File: config.mk
export PLATFORM = ihp-sg13g2
export DESIGN_NAME = seq_hit_logger
export DESIGN_NICKNAME = d
export VERILOG_FILES = /design/src/rtl/seq_hit_logger.sv
export SDC_FILE = /design/constraint.sdc
export NUM_CORES = 1
export LEC_CHECK = 0
export BUFFER_PORTS_ARGS = -buffer_cell sg13g2_buf_2
export CORE_ASPECT_RATIO = 1.75
export CORE_MARGIN = 20
export CORE_UTILIZATION = 60
export CTS_CLUSTER_DIAMETER = 50
export DETAILED_ROUTE_END_ITERATION = 8
export PLACE_DENSITY = 0.85
export SLEW_MARGIN = 15
export SYNTH_ARGS = -nofsm -noshare
export SYNTH_HDL_FRONTEND = slang
export SYNTH_SLANG_ARGS = --single-unit
File: constraint.sdc
create_clock -name clk -period 2.5 [get_ports clk]
set_input_delay 0.125 -clock clk [delete_from_list [all_inputs] [get_ports clk]]
set_output_delay 0.125 -clock clk [all_outputs]
set_load 0.005 [all_outputs]
File: src/rtl/seq_hit_logger.sv
// Timestamped hit logger: captures rising edges of a sequence-detector flag into a FIFO.
// Optional registered occupancy interrupt is enabled with macro SEQ_HIT_LOGGER_IRQ_EN.
module seq_hit_logger #(
  parameter int unsigned DEPTH   = 4,
  parameter int unsigned TS_W    = 12,
  parameter int unsigned IRQ_THR = 2
) (
  input  logic            clk,
  input  logic            reset,
  input  logic            hit,
  input  logic            clr,
  input  logic            out_ready,
  output logic            out_valid,
  output logic [TS_W-1:0] out_ts,
  output logic            ovf,
  output logic [7:0]      hit_cnt
`ifdef SEQ_HIT_LOGGER_IRQ_EN
  ,
  output logic            irq
`endif
);

  localparam int unsigned PTR_W = $clog2(DEPTH);
  localparam int unsigned CNT_W = $clog2(DEPTH + 1);
  localparam logic [CNT_W-1:0] FULL_CNT = CNT_W'(DEPTH);

  // Elaboration-time parameter sanity checks
  if (DEPTH < 2 || DEPTH > 16 || (DEPTH & (DEPTH - 1)) != 0) begin : g_bad_depth
    $error("seq_hit_logger: DEPTH must be a power of two in 2..16");
  end
  if (IRQ_THR > DEPTH) begin : g_bad_thr
    $error("seq_hit_logger: IRQ_THR must not exceed DEPTH");
  end

  logic [TS_W-1:0]  ts;
  logic             hit_q;
  logic [TS_W-1:0]  mem [DEPTH];
  logic [PTR_W-1:0] wr_ptr;
  logic [PTR_W-1:0] rd_ptr;
  logic [CNT_W-1:0] count;

  logic             evt_c;
  logic             pop_c;
  logic             push_c;
  logic             drop_c;
  logic [PTR_W-1:0] rd_ptr_nxt_c;
  logic [CNT_W-1:0] count_nxt_c;
  logic [TS_W-1:0]  head_nxt_c;

  // Next-state decode: a push while full is only accepted if the head leaves this cycle
  always_comb begin
    evt_c        = hit & ~hit_q;
    pop_c        = out_valid & out_ready;
    push_c       = evt_c & ((count != FULL_CNT) | pop_c);
    drop_c       = evt_c & ~push_c;
    rd_ptr_nxt_c = rd_ptr;
    count_nxt_c  = count;
    if (pop_c) begin
      rd_ptr_nxt_c = rd_ptr + PTR_W'(1);
    end
    case ({push_c, pop_c})
      2'b10:   count_nxt_c = count + CNT_W'(1);
      2'b01:   count_nxt_c = count - CNT_W'(1);
      default: count_nxt_c = count;
    endcase
    // Head about to be written this edge is forwarded straight from ts
    if (push_c && (wr_ptr == rd_ptr_nxt_c)) begin
      head_nxt_c = ts;
    end else begin
      head_nxt_c = mem[rd_ptr_nxt_c];
    end
  end

  // Storage array needs no reset; occupancy alone defines which entries are live
  always_ff @(posedge clk) begin
    if (!reset && push_c) begin
      mem[wr_ptr] <= ts;
    end
  end

  always_ff @(posedge clk) begin
    if (reset) begin
      ts        <= '0;
      hit_q     <= 1'b0;
      wr_ptr    <= '0;
      rd_ptr    <= '0;
      count     <= '0;
      out_valid <= 1'b0;
      out_ts    <= '0;
      ovf       <= 1'b0;
      hit_cnt   <= '0;
    end else begin
      ts        <= ts + TS_W'(1);
      hit_q     <= hit;
      rd_ptr    <= rd_ptr_nxt_c;
      count     <= count_nxt_c;
      out_valid <= (count_nxt_c != '0);
      if (push_c) begin
        wr_ptr <= wr_ptr + PTR_W'(1);
      end
      if (count_nxt_c != '0) begin
        out_ts <= head_nxt_c;
      end
      // An event in the same cycle as clr takes precedence over the clear
      if (drop_c) begin
        ovf <= 1'b1;
      end else if (clr) begin
        ovf <= 1'b0;
      end
      if (evt_c) begin
        if (clr) begin
          hit_cnt <= 8'd1;
        end else if (hit_cnt != 8'hFF) begin
          hit_cnt <= hit_cnt + 8'd1;
        end
      end else if (clr) begin
        hit_cnt <= '0;
      end
    end
  end

`ifdef SEQ_HIT_LOGGER_IRQ_EN
  // Alert follows registered occupancy, so it lags occupancy changes by one cycle
  always_ff @(posedge clk) begin
    if (reset) begin
      irq <= 1'b0;
    end else begin
      irq <= (count >= CNT_W'(IRQ_THR));
    end
  end
`endif

endmodule

File: ihp-sg13g2_excerpts/config.mk
# Some lines of ihp-sg13g2/config.mk
# The design's config.mk overrides what is set with ?=.
export DONT_USE_CELLS += \
sg13g2_lgcp_1 \
sg13g2_sighold \
sg13g2_slgcp_1 \
sg13g2_dfrbp_2
export MIN_ROUTING_LAYER    ?= Metal2
export MAX_ROUTING_LAYER    ?= Metal5
File: ihp-sg13g2_excerpts/tech.lef
# Some lines of ihp-sg13g2/lef/sg13g2_tech.lef
LAYER Metal2
  TYPE ROUTING ;
  DIRECTION VERTICAL ;
  PITCH 0.48 ;
  WIDTH 0.20 ;
END Metal2
LAYER Metal3
  TYPE ROUTING ;
  DIRECTION HORIZONTAL ;
  PITCH 0.42 ;
  WIDTH 0.20 ;
END Metal3
LAYER Metal4
  TYPE ROUTING ;
  DIRECTION VERTICAL ;
  PITCH 0.48 ;
  WIDTH 0.20 ;
END Metal4
LAYER Metal5
  TYPE ROUTING ;
  DIRECTION HORIZONTAL ;
  PITCH 0.42 ;
  WIDTH 0.20 ;
END Metal5
# Some lines of ihp-sg13g2/lef/sg13g2_stdcell.lef
SITE CoreSite
  CLASS CORE ;
  SIZE 0.48 BY 3.78 ;
END CoreSite
File: ihp-sg13g2_excerpts/setRC.tcl
# Some lines of ihp-sg13g2/setRC.tcl
# kohm/um and pF/um, for estimates until the routed wires are extracted.
set_layer_rc -layer Metal2 -resistance 2.53519E-03 -capacitance 1.69121E-04
set_layer_rc -layer Metal3 -resistance 1.54329E-03 -capacitance 1.82832E-04
set_layer_rc -layer Metal4 -resistance 6.31424E-04 -capacitance 1.66454E-04
set_layer_rc -layer Metal5 -resistance 6.84051E-04 -capacitance 8.57431E-05
set_wire_rc -signal -resistance 2.07259E-03 -capacitance 1.73072E-04
set_wire_rc -clock -resistance 2.48603E-03 -capacitance 1.44812E-04
File: ihp-sg13g2_excerpts/cells.lib
/* Excerpt of the cell library that the flow read, with its values unchanged. Cells: for some kinds
   of gate, the type with the most total area after synthesis (run 1). It also covers part of the
   worst setup path after synthesis (run 1). Some of that path's arcs have their delay table, with
   only the index points near the path's slews and loads. Of an arc's conditions, only those that
   set its delay on the path are kept. Further tables are examples, with their first few index
   points only. Everything else is left out. */
/* ihp-sg13g2/lib/sg13g2_stdcell_typ_1p20V_25C.lib */
library (sg13g2_stdcell_typ_1p20V_25C) {
  delay_model : table_lookup;
  capacitive_load_unit (1,pf);
  leakage_power_unit : "1pW";
  time_unit : "1ns";
  voltage_unit : "1V";
  input_threshold_pct_fall : 50;
  input_threshold_pct_rise : 50;
  nom_temperature : 25;
  nom_voltage : 1.2;
  output_threshold_pct_fall : 50;
  output_threshold_pct_rise : 50;
  slew_lower_threshold_pct_fall : 20;
  slew_lower_threshold_pct_rise : 20;
  slew_upper_threshold_pct_fall : 80;
  slew_upper_threshold_pct_rise : 80;
  operating_conditions (sg13g2_stdcell_typ_1p20V_25C) {
    process : 1;
    temperature : 25;
    voltage : 1.2;
  }
  lu_table_template (TIMING_DELAY_7x7ds1) {
    variable_1 : input_net_transition;
    variable_2 : total_output_net_capacitance;
  }
  power_lut_template (passive_POWER_7x1ds1) {
    variable_1 : input_transition_time;
  }
  cell (sg13g2_a221oi_1) {
    area : 14.5152;
    pin (Y) {
      direction : "output";
      function : "!((A1*A2)+(B1*B2)+C1)";
      timing () {
        related_pin : "B2";
        timing_sense : negative_unate;
        timing_type : combinational;
        when : "(A1 * !A2 * B1 * !C1)";
        cell_rise (TIMING_DELAY_7x7ds1) {
          index_1 ("0.0186, 0.0966, 0.174");
          index_2 ("0.001, 0.0234");
          values ( \
            "0.107336, 0.3069", \
            "0.136267, 0.33759", \
            "0.157489, 0.364341" \
          );
        }
      }
    }
    pin (A1) {
      direction : "input";
      capacitance : 0.00296655;
    }
    pin (A2) {
      direction : "input";
      capacitance : 0.00300247;
    }
    pin (B1) {
      direction : "input";
      capacitance : 0.00292453;
    }
    pin (B2) {
      direction : "input";
      capacitance : 0.00302059;
    }
    pin (C1) {
      direction : "input";
      capacitance : 0.0028559;
    }
  }
  cell (sg13g2_and2_1) {
    area : 9.072;
    pin (X) {
      direction : "output";
      function : "(A*B)";
      timing () {
        related_pin : "A";
        timing_sense : positive_unate;
        timing_type : combinational;
        cell_rise (TIMING_DELAY_7x7ds1) {
          index_1 ("0.0186, 0.0966, 0.174");
          index_2 ("0.001, 0.0234");
          values ( \
            "0.0662975, 0.135082", \
            "0.0984872, 0.168245", \
            "0.119611, 0.190195" \
          );
        }
      }
    }
    pin (A) {
      direction : "input";
      capacitance : 0.00254256;
    }
    pin (B) {
      direction : "input";
      capacitance : 0.00253612;
    }
  }
  cell (sg13g2_buf_4) {
    area : 14.5152;
    pin (X) {
      direction : "output";
      function : "A";
      timing () {
        related_pin : "A";
        timing_sense : positive_unate;
        timing_type : combinational;
        cell_rise (TIMING_DELAY_7x7ds1) {
          index_1 ("0.0186, 0.0966, 0.174");
          index_2 ("0.001, 0.0936");
          values ( \
            "0.0708627, 0.146472", \
            "0.112562, 0.189354", \
            "0.142069, 0.221334" \
          );
        }
      }
    }
    pin (A) {
      direction : "input";
      capacitance : 0.00370215;
    }
  }
  cell (sg13g2_dfrbpq_1) {
    area : 48.9888;
    cell_leakage_power : 510.516;
    pin (Q) {
      direction : "output";
      function : "IQ";
      timing () {
        related_pin : "CLK";
        timing_sense : non_unate;
        timing_type : rising_edge;
        cell_rise (TIMING_DELAY_7x7ds1) {
          index_1 ("0.0186, 0.0966, 0.174");
          index_2 ("0.001, 0.0234");
          values ( \
            "0.156312, 0.221556", \
            "0.193883, 0.259702", \
            "0.219552, 0.28525" \
          );
        }
      }
    }
    pin (CLK) {
      direction : "input";
      capacitance : 0.00276968;
      internal_power () {
        rise_power (passive_POWER_7x1ds1) {
          index_1 ("0.0186, 0.0966, 0.174");
          values ( \
            "0.0110468, 0.0106605, 0.0106869" \
          );
        }
      }
    }
    pin (D) {
      direction : "input";
      capacitance : 0.00141962;
    }
    pin (RESET_B) {
      direction : "input";
      capacitance : 0.00508666;
    }
    ff (IQ,IQN) {
      clear : "RESET_B'";
      clocked_on : "CLK";
      next_state : "D";
    }
  }
  cell (sg13g2_mux2_1) {
    area : 18.144;
    cell_leakage_power : 246.339;
    pin (X) {
      direction : "output";
      function : "(!S*A0)+(S*A1)";
      timing () {
        related_pin : "S";
        timing_sense : negative_unate;
        timing_type : combinational;
        when : "(A0 * !A1)";
        cell_fall (TIMING_DELAY_7x7ds1) {
          index_1 ("0.0186, 0.0966");
          index_2 ("0.001, 0.0234, 0.039");
          values ( \
            "0.138607, 0.204684, 0.240811", \
            "0.171992, 0.237997, 0.274246" \
          );
        }
      }
    }
    pin (A0) {
      direction : "input";
      capacitance : 0.00278055;
    }
    pin (A1) {
      direction : "input";
      capacitance : 0.00288461;
    }
    pin (S) {
      direction : "input";
      capacitance : 0.00505031;
    }
  }
  cell (sg13g2_nor3_1) {
    area : 9.072;
    cell_leakage_power : 95.0841;
    pin (Y) {
      direction : "output";
      function : "!(A+B+C)";
    }
    pin (A) {
      direction : "input";
      capacitance : 0.00301098;
    }
    pin (B) {
      direction : "input";
      capacitance : 0.00302226;
    }
    pin (C) {
      direction : "input";
      capacitance : 0.00289876;
    }
  }
  cell (sg13g2_o21ai_1) {
    area : 9.072;
    cell_leakage_power : 126.64;
    pin (Y) {
      direction : "output";
      function : "!((A1+A2)*B1)";
      timing () {
        related_pin : "A2";
        timing_sense : negative_unate;
        timing_type : combinational;
        cell_rise (TIMING_DELAY_7x7ds1) {
          index_1 ("0.0186, 0.0966");
          index_2 ("0.001, 0.0234");
          values ( \
            "0.0584838, 0.216364", \
            "0.0878974, 0.251992" \
          );
        }
      }
    }
    pin (A1) {
      direction : "input";
      capacitance : 0.00337155;
    }
    pin (A2) {
      direction : "input";
      capacitance : 0.0033406;
    }
    pin (B1) {
      direction : "input";
      capacitance : 0.00320963;
    }
  }
}
Word level (Yosys, flattened, before mapping) --
Memory sizes are Yosys's and may differ from the RTL's. A register that Yosys moved wholly into a read port is not among the register bits. Cells that the tools add are included.
Storage, ports and cells: bits in registers 30, memory bits (writable) 48, output and inout port bits 22, memories kept 1
Operators by class: $add $sub $neg 6, equality and inequality tests 4, muxes and demuxes 10, bitwise gates (word level) 7, reduce and logical (&&, ||, !) cells 7
Memory list:
- mem | words 4, bits a word 12, read ports 1, clocked after Yosys merged registers in 1, wr ports 1, RTL line 37 | logic [TS_W-1:0] mem [DEPTH];
Operator list (count):
- 8-bit two-way mux | 4
- 12-bit by 1-bit adder with 12-bit output (second input constant) | 1
- 8-bit by 1-bit adder with 8-bit output (second input constant) | 1
- 8-bit inequality test (second input constant) | 1
- 3-bit case mux with 2 select lines | 1
- 2-bit nonzero test | 3
- 2-bit by 1-bit adder with 2-bit output (second input constant) | 2
- 1-bit AND | 4
- 1-bit two-way mux | 4
- 3-bit by 1-bit adder with 3-bit output (second input constant) | 1
- 3-bit inequality test (second input constant) | 1
- 3-bit nonzero test | 1
- 3-bit by 1-bit subtractor with 3-bit output (second input constant) | 1
- 2-bit by 1-bit equality test with 1-bit output (second input constant) | 1
- 2-bit equality test (second input constant) | 1
- 2-bit two-way mux | 1
- 1-bit NOT | 2
- 2-bit AND reduction | 1
- 1-bit logical AND | 1
- 1-bit logical NOT | 1
- 1-bit OR | 1

Depth between registers and ports, before layout --
Gate-level depths: netlist (run 1).
depth in word-level cells 6, mapped depth 9, depth with buffers taken out 6

Worst setup path after synthesis (run 1) --
OpenSTA, ideal clock, no wires.
path type register to register, from register out_valid, to register out_ts[0] (read register of mem), library setup time 0.128 ns, data arrival time 1.064 ns, data required time 2.372 ns, path slack 1.307 ns, stages on the path, launching flop included 9, path buffers 2, cells stage by stage dfrbpq_1 -> and2_1 -> buf_2 -> xnor2_1 -> a221oi_1 -> nand2b_2 -> buf_4 -> mux2_1 -> o21ai_1
Between the ends: cells in the longest elaborated chain, start to end 6
Ends and longest elaborated chain:
- start: declaration | RTL line 13 | output logic out_valid,
- start signal: assignment | RTL line 97 | out_valid <= (count_nxt_c != '0);
- 1-bit AND (*) | RTL line 53 | pop_c = out_valid & out_ready;
- 1-bit OR | RTL line 54 | push_c = evt_c & ((count != FULL_CNT) | pop_c);
- 1-bit AND | RTL line 54
- 2-bit by 1-bit equality test with 1-bit output / 2-bit equality test (equally long branches) | RTL line 61 | case ({push_c, pop_c})
- 3-bit case mux with 2 select lines | RTL line 61
- 3-bit nonzero test | RTL line 101 | if (count_nxt_c != '0) begin
- end: declaration | RTL line 14 | output logic [TS_W-1:0] out_ts,
Mark *: on every way between the ends. The rest lies on a longest branch, timed or not. A chain may end at the register's enable or synchronous reset.

Final worst setup path (run 1) --
from input hit, to memory mem[3][4]
Between the ends: cells in the longest elaborated chain, start to end 5
Ends and longest elaborated chain:
- start: declaration | RTL line 10 | input logic hit,
- 1-bit AND | RTL line 52 | evt_c = hit & ~hit_q;
- 1-bit AND | RTL line 54
- 1-bit logical AND | RTL line 76 | if (!reset && push_c) begin
- 1-bit two-way mux | RTL line 76
- 1-bit two-way mux (not written as such) | RTL line 77 | mem[wr_ptr] <= ts;
- end: declaration | RTL line 37
Every way passes these cells.

Use of the excerpt's cells after synthesis (run 1) --
Instances and area:
- dfrbpq_1 | count 90, area 4409.0 um^2
- o21ai_1 | count 85, area 771.1 um^2
- mux2_1 | count 35, area 635.0 um^2
- nor3_1 | count 54, area 489.9 um^2
- buf_4 | count 9, area 130.6 um^2
- and2_1 | count 5, area 45.4 um^2
- a221oi_1 | count 2, area 29.0 um^2
- other types (27) | count 236, area 2106.4 um^2
- all cells | count 516, area 8616.5 um^2

Cell delays on the worst setup path before layout (run 1) --
OpenSTA, ideal clock, no wires.
Start of the path: path type register to register, launch clock arrival 0.0000 ns
Arcs:
- dfrbpq_1 | arc CLK -> Q, edge in and out rise -> rise, input transition 0.0000 ns, fanout 5, load capacitance 0.0165 pF, cell delay 0.1924 ns, output arrival 0.1924 ns
- and2_1 | arc A -> X, edge in and out rise -> rise, input transition 0.0766 ns, fanout 1, load capacitance 0.0027 pF, cell delay 0.0954 ns, output arrival 0.2878 ns
- buf_2 | arc A -> X, edge in and out rise -> rise, input transition 0.0270 ns, fanout 4, load capacitance 0.0176 pF, cell delay 0.0856 ns, output arrival 0.3734 ns
- xnor2_1 | arc B -> Y, edge in and out rise -> fall, input transition 0.0475 ns, fanout 2, load capacitance 0.0052 pF, cell delay 0.0699 ns, output arrival 0.4432 ns
- a221oi_1 | arc B2 -> Y, edge in and out fall -> rise, input transition 0.0545 ns, fanout 1, load capacitance 0.0022 pF, cell delay 0.1317 ns, output arrival 0.5749 ns
- nand2b_2 | arc A_N -> Y, edge in and out rise -> rise, input transition 0.0994 ns, fanout 3, load capacitance 0.0140 pF, cell delay 0.1280 ns, output arrival 0.7029 ns
- buf_4 | arc A -> X, edge in and out rise -> rise, input transition 0.0483 ns, fanout 10, load capacitance 0.0510 pF, cell delay 0.1278 ns, output arrival 0.8307 ns
- mux2_1 | arc S -> X, edge in and out rise -> fall, input transition 0.0672 ns, fanout 1, load capacitance 0.0032 pF, cell delay 0.1658 ns, output arrival 0.9964 ns
- o21ai_1 | arc A2 -> Y, edge in and out fall -> rise, input transition 0.0362 ns, fanout 1, load capacitance 0.0014 pF, cell delay 0.0680 ns, output arrival 1.0645 ns
At the end point: data arrival time 1.0645 ns, data required time 2.3719 ns, path slack 1.3075 ns

==> impl_metrics.ini, run 1 <==
[route]
top_layer = Metal5
drc = 0
wl_metal2_um = 9040
avgRoutedWirePerCell_um = 24.9
drtAntennaViolNets = 0
vias_per_cell = 6.09
dr_wl_metal4_um = 1840
dr_total_vias = 3974
wirelength_um = 16200
dr.pass1.iters = 4
first_iter_violations = 316
metal3_wirelength_um = 5330

[timing]
drv_slew = 0
hold_violations = 0
max_slew_margin_pct = 84.8
worst_slew_pin_slew_ns = 0.380
setup_tns_ns = 0
finalSetupViolCount = 0
fin_ws_ns = 0.824
drv_fanout = 1
period_minus_slack_ns = 1.68
rsz0062_at_grt = no
finClkSkew_ns = 0.00718
period_share_pct = 67.1
max_clock_freq_mhz = 597

[placed_design]
dp_hpwl_um = 12500
pre_cts_slack_ns = 0.890
portBuffers = 26
gp_congestion = 0.515

[power_and_ir_drop]
pwr-share-clk_pct = 35.4
swShare_pct = 18.5
p_leak_uw = 0.299
p_sw_uw = 733
power_density_nw_per_um2 = 390
vdd_drop_max_uv = 10600
seqPwrFrac_pct = 53.9
p_comb_share_pct = 10.7
p_int_uw = 3220

[floorplanning]
taps = 0
core-area_um2 = 14000
dieArea_um2 = 25900
die_w_um = 131
die-height_um = 199
io_pins = 27
rows = 41
start_util_pct = 61.6

[grt]
grt_usage_pct = 9.11
grt_overflow = 0
grt_max_degree = 17
antenna_found_initial = 0
grt_pass1_wl_um = 25500
grt_pass1_vias = 3710

[clocking]
cts_tree = done
worst_skew_pair.late_latency_ns = 0.30
h-tree-depth = 4
max-clock-path-buffers = 2
clk_pin_slew_ns = 0.03
cts_num_sinks = 90
numCtsBuffers = 17
cts_root_buf = buf_8

[worst_setup_path]
crit_path_end_kind = flop
cp-start-kind = input port
cpMostUsedCell = buf_1
worstSetupPathType = in -> reg
cpLargestDelayFamily = buffers and inverters
cp_num_buf_inv = 4
crit_path_cell_trace = dlygate4sd3_1 -> buf_2 -> nor2b_2 -> nand2b_1 -> nor2_2 -> nand3_1 -> buf_1 -> buf_1 -> o21ai_1
critPathRequiredTime_ns = 2.67
slowest_stage = dlygate4sd3_1
path_max_fanout = 8
worst-endpoint-arrival_ns = 1.84
slowest_delay_ns = 0.35

[flow_run]
maxCapViolCount = 0

[synth]
ys_warn_count = 1
synth.ff_latch_count = 90
synthTopCellsByCount = dfrbpq_1 (90), o21ai_1 (85), nor2_1 (64), nand2_1 (56), nor3_1 (54)
synth.cell_area_um2 = 8620
yosysUniqueCellTypes = 34
synth.most_common_cell = dfrbpq_1
yosys.area.top_type_share_pct = 51.2
syn_area_per_cell_um2 = 16.7
synthFlopType = dfrbpq_1
synth_area_leaders = dfrbpq_1 (51%), o21ai_1 (8.9%), mux2_1 (7.4%)
postSynthCellCount = 516
seq_area_frac_synth_pct = 51.2
synth_top_area_cell = dfrbpq_1

[run_status]
violations = fanout limit
outcome = finished, violations left

[final_layout]
nNetsFinal = 654
drive_gt1_share_pct = 8.27
area_growth_pct = 17.8
n_antenna_cell = 0

[min_path]
hold_class = in -> reg
path summary, 6_finish.rpt:
| path | start | to | slack, ns | cells after the start |
|---|---|---|---|---|
| worst max register to register | out_valid | out_ts[4] | 0.83 | 10 |
| worst min-delay path | clr | hit_cnt[0] | 0.09 | 4 |
| worst min register to register | out_ts[8] | out_ts[8] | 0.28 | 2 |
| worst max-delay path | hit | mem[3][4] | 0.82 | 9 |
area by class of cell:
cell class / count / area [µm²]
flip-flops and latches: 90 / 4410
fillers: 628 / 3840
multi-input cells: 366 / 3660
clock buffers: 17 / 749
tie cells: 90 / 653
repair buffers: 68 / 550
inverters: 16 / 92.5
clock inverters: 6 / 32.7
cells in the final DEF, fill, tap and decap left out, types with 2 or more instances in the layout:
master,instances
xnor2_1,14
mux2_1,35
buf_16,16
buf_1,41
nor3_1,54
dfrbpq_1,90
nand2_1,56
and2_1,5
a21oi_1,5
inv_1,19
tiehi,90
nor2_2,2
nor4_2,2
a221oi_1,2
xor2_1,9
a22oi_1,3
nand3_1,8
inv_2,3
nor2b_1,2
nand4_1,3
nand2b_1,3
buf_2,26
and4_1,4
nor2_1,64
nand3b_1,3
o21ai_1,85
power by group through the flow:
stage	combinational (µW)	clock (µW)	sequential (µW)
2_1_floorplan	330	0	2120
3_3_place_gp	392	0	2140
3_5_place_dp	411	0	2150
4_1_cts	418	1420	2130
5_1_grt	467	1470	2140
6_report	421	1400	2130
cell families (layout without fill, tap and decap cells):
| family | Yosys count | after routing | share of synthesized area [%] |
|---|---|---|---|
| AOI/OAI and AO/OA | 95 | 95 | 10.2 |
| xor gates and xnor gates | 23 | 23 | 3.87 |
| buffers and inverters | 59 | 107 | 6.25 |
| DFF | 90 | 90 | 51.2 |
| muxes | 36 | 36 | 7.60 |
| other | 1 | 90 | 0.0842 |
| and+or+nand+nor | 212 | 212 | 20.8 |
flip-flops by register name (all words and copies together), names as in the netlist:
register	flops
ts	12
out_valid	1
wr_ptr	2
out_ts	12
ovf	1
hit_cnt	8
count	3
rd_ptr	2
hit_q	1
mem	48
worst register-to-register path, stage delays in order, from the launching register on:
cell and delay, ns:
dfrbpq_1 0.22, and2_1 0.14, buf_1 0.16, buf_1 0.17, buf_1 0.18, buf_1 0.19, nor3_1 0.06, nor3_1 0.10
o21ai_1 0.11, mux2_1 0.13, o21ai_1 0.08
repair_timing:
item	4_1_cts	5_1_grt
endpoints found under the hold margin	1	0
gates resized for setup	0	0
setup buffers	0	0
hold buffers	1	0
routing by layer:
| layer | vias to the layer above | track usage [%] |
|---|---|---|
| Metal1 | 2004 | - |
| Metal2 | 1752 | 27.6 |
| Metal3 | 216 | 9.93 |
| Metal4 | 2 | 1.72 |
| Metal5 | - | 0 |
per-stage QoR:
stage,power [µW],area (µm²),instances,hold slack [ns],util [%]
finish,3960,10100,653,0.0883,72.6
global route,4080,10100,653,0.0862,72.6
CTS,3970,10100,653,0.0753,72.6
detailed placement,2560,9350,629,0.276,66.9
global placement,2540,9350,629,0.271,66.9
floorplan,2450,9260,605,0.215,-
(Power assumes the default switching activity.)
==> inputs of run 2 (changes only) <==
- clock period: 2.5 -> 1.6 ns (I/O delays scaled with it)
==> impl_metrics.ini, run 2 (same netlist as run 1, synthesis figures left out) <==
[worst_setup_path]
worstSetupPathType = reg -> reg
startpoint = out_valid
crit_path_end_kind = flop
r2r_start = out_valid
cp-start-kind = flop
critPathRequiredTime_ns = 1.77
worst-endpoint-arrival_ns = 1.65
r2r_setup_slack_ns = 0.12
path_max_fanout = 8

[timing]
worst_slew_pin_slew_ns = 0.270
finalSetupViolCount = 0
rsz0062_at_grt = no
hold_violations = 0
setup_tns_ns = 0
finClkSkew_ns = 0.00716
drv_slew = 0
period_minus_slack_ns = 1.48
max_clock_freq_mhz = 675
whs_ns = 0.0390
max_slew_margin_pct = 89.2
period_share_pct = 92.6
drv_fanout = 1

[floorplanning]
io_pins = 27
taps = 0
start_util_pct = 61.6
die_w_um = 131
dieArea_um2 = 25900
die-height_um = 199
rows = 41
core-area_um2 = 14000

[route]
vias_per_cell = 6.07
dr_total_vias = 4010
dr.pass1.iters = 4
drtAntennaViolNets = 0
wirelength_um = 15300
avgRoutedWirePerCell_um = 23.2
first_iter_violations = 301
drc = 0
metal3_wirelength_um = 5420
dr_wl_metal4_um = 1090
wl_metal2_um = 8800

[clocking]
cts_num_sinks = 90
worst_skew_pair.late_latency_ns = 0.30
numCtsBuffers = 17
cts.repair.resized = 0
ctsHoldBuffers = 1
cts_root_buf = buf_8
postCtsSetupRepairBufs = 0
cts_tree = done
clk_pin_slew_ns = 0.03
max-clock-path-buffers = 2
h-tree-depth = 4

[grt]
grt_max_degree = 17
antenna_found_initial = 0
grt_overflow = 0
grt_usage_pct = 8.55
grt_pass1_vias = 3755
grt_pass1_wl_um = 24500

[power_and_ir_drop]
power_density_nw_per_um2 = 604
p_leak_uw = 0.302
vdd_drop_max_uv = 7150

[run_status]
outcome = finished, violations left
violations = fanout limit

[final_layout]
regMostFlops = mem
area_growth_pct = 18.6
nFillCells = 608
largest_reg_flops = 48
reg_top3 = mem (48), out_ts (12), ts (12)
drive_gt1_share_pct = 8.93
nNetsFinal = 662
final_cell_mix = dfrbpq_1 (90), tiehi (90), o21ai_1 (85)
layoutNonFillerInstCount = 661
n_antenna_cell = 0
fin_util_pct = 73.1

[placed_design]
placed_cells = 637
dp_hpwl_um = 12000
gp_congestion = 0.514
portBuffers = 26

[min_path]
min_from = clr
hold_class = in -> reg

[flow_run]
maxCapViolCount = 0
==> run 2: metal layers <==
metal	track usage (%)	share of wire [%]
Metal2	25.8	57
Metal3	10.4	35
Metal4	0.278	7.1
Metal5	0	0.13
==> run 2: cell type report <==
class	instances	area, µm²	area share (%)
sequential	90	4410	43.1
multi-input combinational	366	3660	35.8
clock buffer	17	749	7.33
tie	90	653	6.39
timing repair buffer	76	622	6.09
inverter	16	92.5	0.905
clock inverter	6	32.7	0.320
==> run 2: critical path, stage by stage (launching register included) <==
cell	delay, ns
dfrbpq_1	0.22
and2_1	0.17
buf_1	0.19
buf_2	0.16
buf_1	0.17
nor3_1	0.06
nor3_1	0.10
o21ai_1	0.09
mux2_1	0.12
o21ai_1	0.08
==> run 2: per-stage QoR <==
step                      setup WS (ns)  area (µm²)  total power (µW)
final                             0.119       10200              6170
after global routing             0.0492       10200              6370
after CTS                         0.153       10200              6200
after detailed placement          0.138        9420              4000
after global placement            0.207        9420              3970
after floorplan                   0.407        9260              3830
==> run 2: path summary, 6_finish.rpt <==
path,endpoint,cells past startpoint
worst max-delay path,out_ts[1],9
worst min-delay path,hit_cnt[0],4
worst max register to register,out_ts[1],9
worst min register to register,out_ts[8],2
==> run 2: report_power, final <==
group | switching [µW] | internal (µW) | total [µW]
Sequential | 72.5 | 3250 | 3320
Combinational | 376 | 289 | 665
Clock | 677 | 1510 | 2180
==> inputs of run 3 (changes only) <==
--- a/config.mk
+++ b/config.mk
@@ -12,4 +12,5 @@
 export CTS_CLUSTER_DIAMETER = 50
 export DETAILED_ROUTE_END_ITERATION = 8
+export HOLD_SLACK_MARGIN = 0.08
 export PLACE_DENSITY = 0.85
 export SLEW_MARGIN = 15
==> constraint.sdc (replaced) <==
create_clock -name clk -period 1.6 [get_ports clk]
set_input_delay 0.16 -clock clk [delete_from_list [all_inputs] [get_ports clk]]
set_output_delay 0.16 -clock clk [all_outputs]
set_load 0.05 [all_outputs]
==> impl_metrics.ini, run 3 (same netlist as run 1, synthesis figures left out) <==
[run_status]
outcome = finished, violations left
violations = fanout limit

[clocking]
clk_pin_slew_ns = 0.03
numCtsBuffers = 17
cts_tree = done
worst_skew_pair.late_latency_ns = 0.30
h-tree-depth = 4
cts_root_buf = buf_8
max-clock-path-buffers = 2
cts_num_sinks = 90

[worst_setup_path]
r2r_setup_slack_ns = 0.15
slowest_stage = dlygate4sd3_1
path_max_fanout = 8
r2r_start = out_valid
worstSetupPathType = in -> reg
cp_num_buf_inv = 4
startpoint = hit
cpMostUsedCell = buf_1
crit_path_end_kind = flop
critPathRequiredTime_ns = 1.76
slowest_delay_ns = 0.34
cp-start-kind = input port
ff2ff_path_depth = 8
crit_path_cell_trace = dlygate4sd3_1 -> buf_2 -> nor2b_2 -> nand2b_1 -> nor2_2 -> nand3_1 -> buf_1 -> buf_1 -> o21ai_1
worst-endpoint-arrival_ns = 1.64
cpLargestDelayFamily = buffers and inverters
crit_cells = 9

[min_path]
whs_path_depth = 4
hold_class = in -> reg
min_from = clr

[route]
wl_metal2_um = 8640
avgRoutedWirePerCell_um = 23.1
vias_per_cell = 5.96
dr.pass1.iters = 4
drtAntennaViolNets = 0
first_iter_violations = 305
dr_wl_metal4_um = 1250
drc = 0
wirelength_um = 15400
metal3_wirelength_um = 5470
dr_total_vias = 3972

[timing]
drv_fanout = 1
finClkSkew_ns = 0.00758
period_minus_slack_ns = 1.48
drv_slew = 0
max_clock_freq_mhz = 675
worst_slew_pin_slew_ns = 0.314
period_share_pct = 92.6
setup_tns_ns = 0
hold_violations = 0
max_slew_margin_pct = 87.5
rsz0062_at_grt = no
finalSetupViolCount = 0

[final_layout]
largest_reg_flops = 48
fin_util_pct = 73.4
area_growth_pct = 19.1
final_cell_mix = dfrbpq_1 (90), tiehi (90), o21ai_1 (85)
nNetsFinal = 667
regMostFlops = mem
design_area_um2 = 10300
nFillCells = 620
drive_gt1_share_pct = 8.86
n_antenna_cell = 0
reg_top3 = mem (48), out_ts (12), ts (12)

[grt]
grt_overflow = 0
grt_max_degree = 17
grt_busiest_layer = Metal2
grt_pass1_wl_um = 24400
grt.metal4_usage_pct = 0.796
grt_pass1_vias = 3801
antenna_found_initial = 0
grtUsagemetal3_pct = 10.3
grt_usage_pct = 8.54
metal2_usage_pct = 25.3

[floorplanning]
dieArea_um2 = 25900
io_pins = 27
taps = 0
core-area_um2 = 14000
start_util_pct = 61.6
rows = 41
die_w_um = 131
die-height_um = 199

[placed_design]
dp_hpwl_um = 11900
post_dp_cell_area_um2 = 9450
portBuffers = 26
gp_congestion = 0.516

[power_and_ir_drop]
power_density_nw_per_um2 = 610
vdd_drop_max_uv = 7230
p_int_uw = 5050
p_leak_uw = 0.298
seqPwrFrac_pct = 53.1
p_sw_uw = 1210
finalPower_uw = 6260
p_comb_share_pct = 12.1
pwr-share-clk_pct = 34.8
swShare_pct = 19.4

[flow_run]
maxCapViolCount = 0
[run 3: repair_timing]
| item | 4_1_cts | 5_1_grt |
|---|---|---|
| setup buffers | 0 | 0 |
| hold buffers | 2 | 0 |
| hold endpoints to repair | 3 | 0 |
| gates resized for setup | 0 | 0 |
[run 3: tightest hold or removal path, delay by kind of cell]
| kind | cells | cell delay [ns] |
|---|---|---|
| compound gates | 1 | 0.08 |
| buf+inv | 2 | 0.09 |
| simple gates | 1 | 0.04 |
[run 3: power by group through the flow]
| stage | clock network [µW] | registers (µW) | logic, µW |
|---|---|---|---|
| CTS | 2210 | 3320 | 748 |
| floorplan | 0 | 3400 | 516 |
| global placement | 0 | 3340 | 719 |
| global route | 2300 | 3330 | 830 |
| detailed placement | 0 | 3350 | 738 |
| finish | 2180 | 3320 | 757 |
[run 3: final timing paths]
| path | to |
|---|---|
| setup / recovery | mem[3][6] |
| setup reg to reg | out_ts[11] |
| hold reg to reg | out_ts[8] |
| hold / removal | hit_cnt[0] |
[run 3: final cells by class]
class / instances / area, µm² / area share, %
clock buffers: 17 / 749 / 7.30
clock inverters: 6 / 32.7 / 0.318
inverters: 16 / 92.5 / 0.901
multi-input cells: 366 / 3660 / 35.7
flip-flops and latches: 90 / 4410 / 42.9
tie cells: 90 / 653 / 6.36
repair buffers: 81 / 668 / 6.50
[run 3: stage by stage]
stage	setup slack, ns	hold slack [ns]	std cells
6_report	0.118	0.117	666
5_1_grt	0.0131	0.120	666
2_1_floorplan	0.233	0.250	605
3_3_place_gp	0.234	0.271	641
4_1_cts	0.148	0.108	666
3_5_place_dp	0.179	0.278	641
[run 3: routing by layer]
layer   up-vias  part of all wire, %
Metal2     1764                   56
Metal1     2028                    -
Metal5        -                    0
Metal3      180                   36
Metal4        0                  8.2
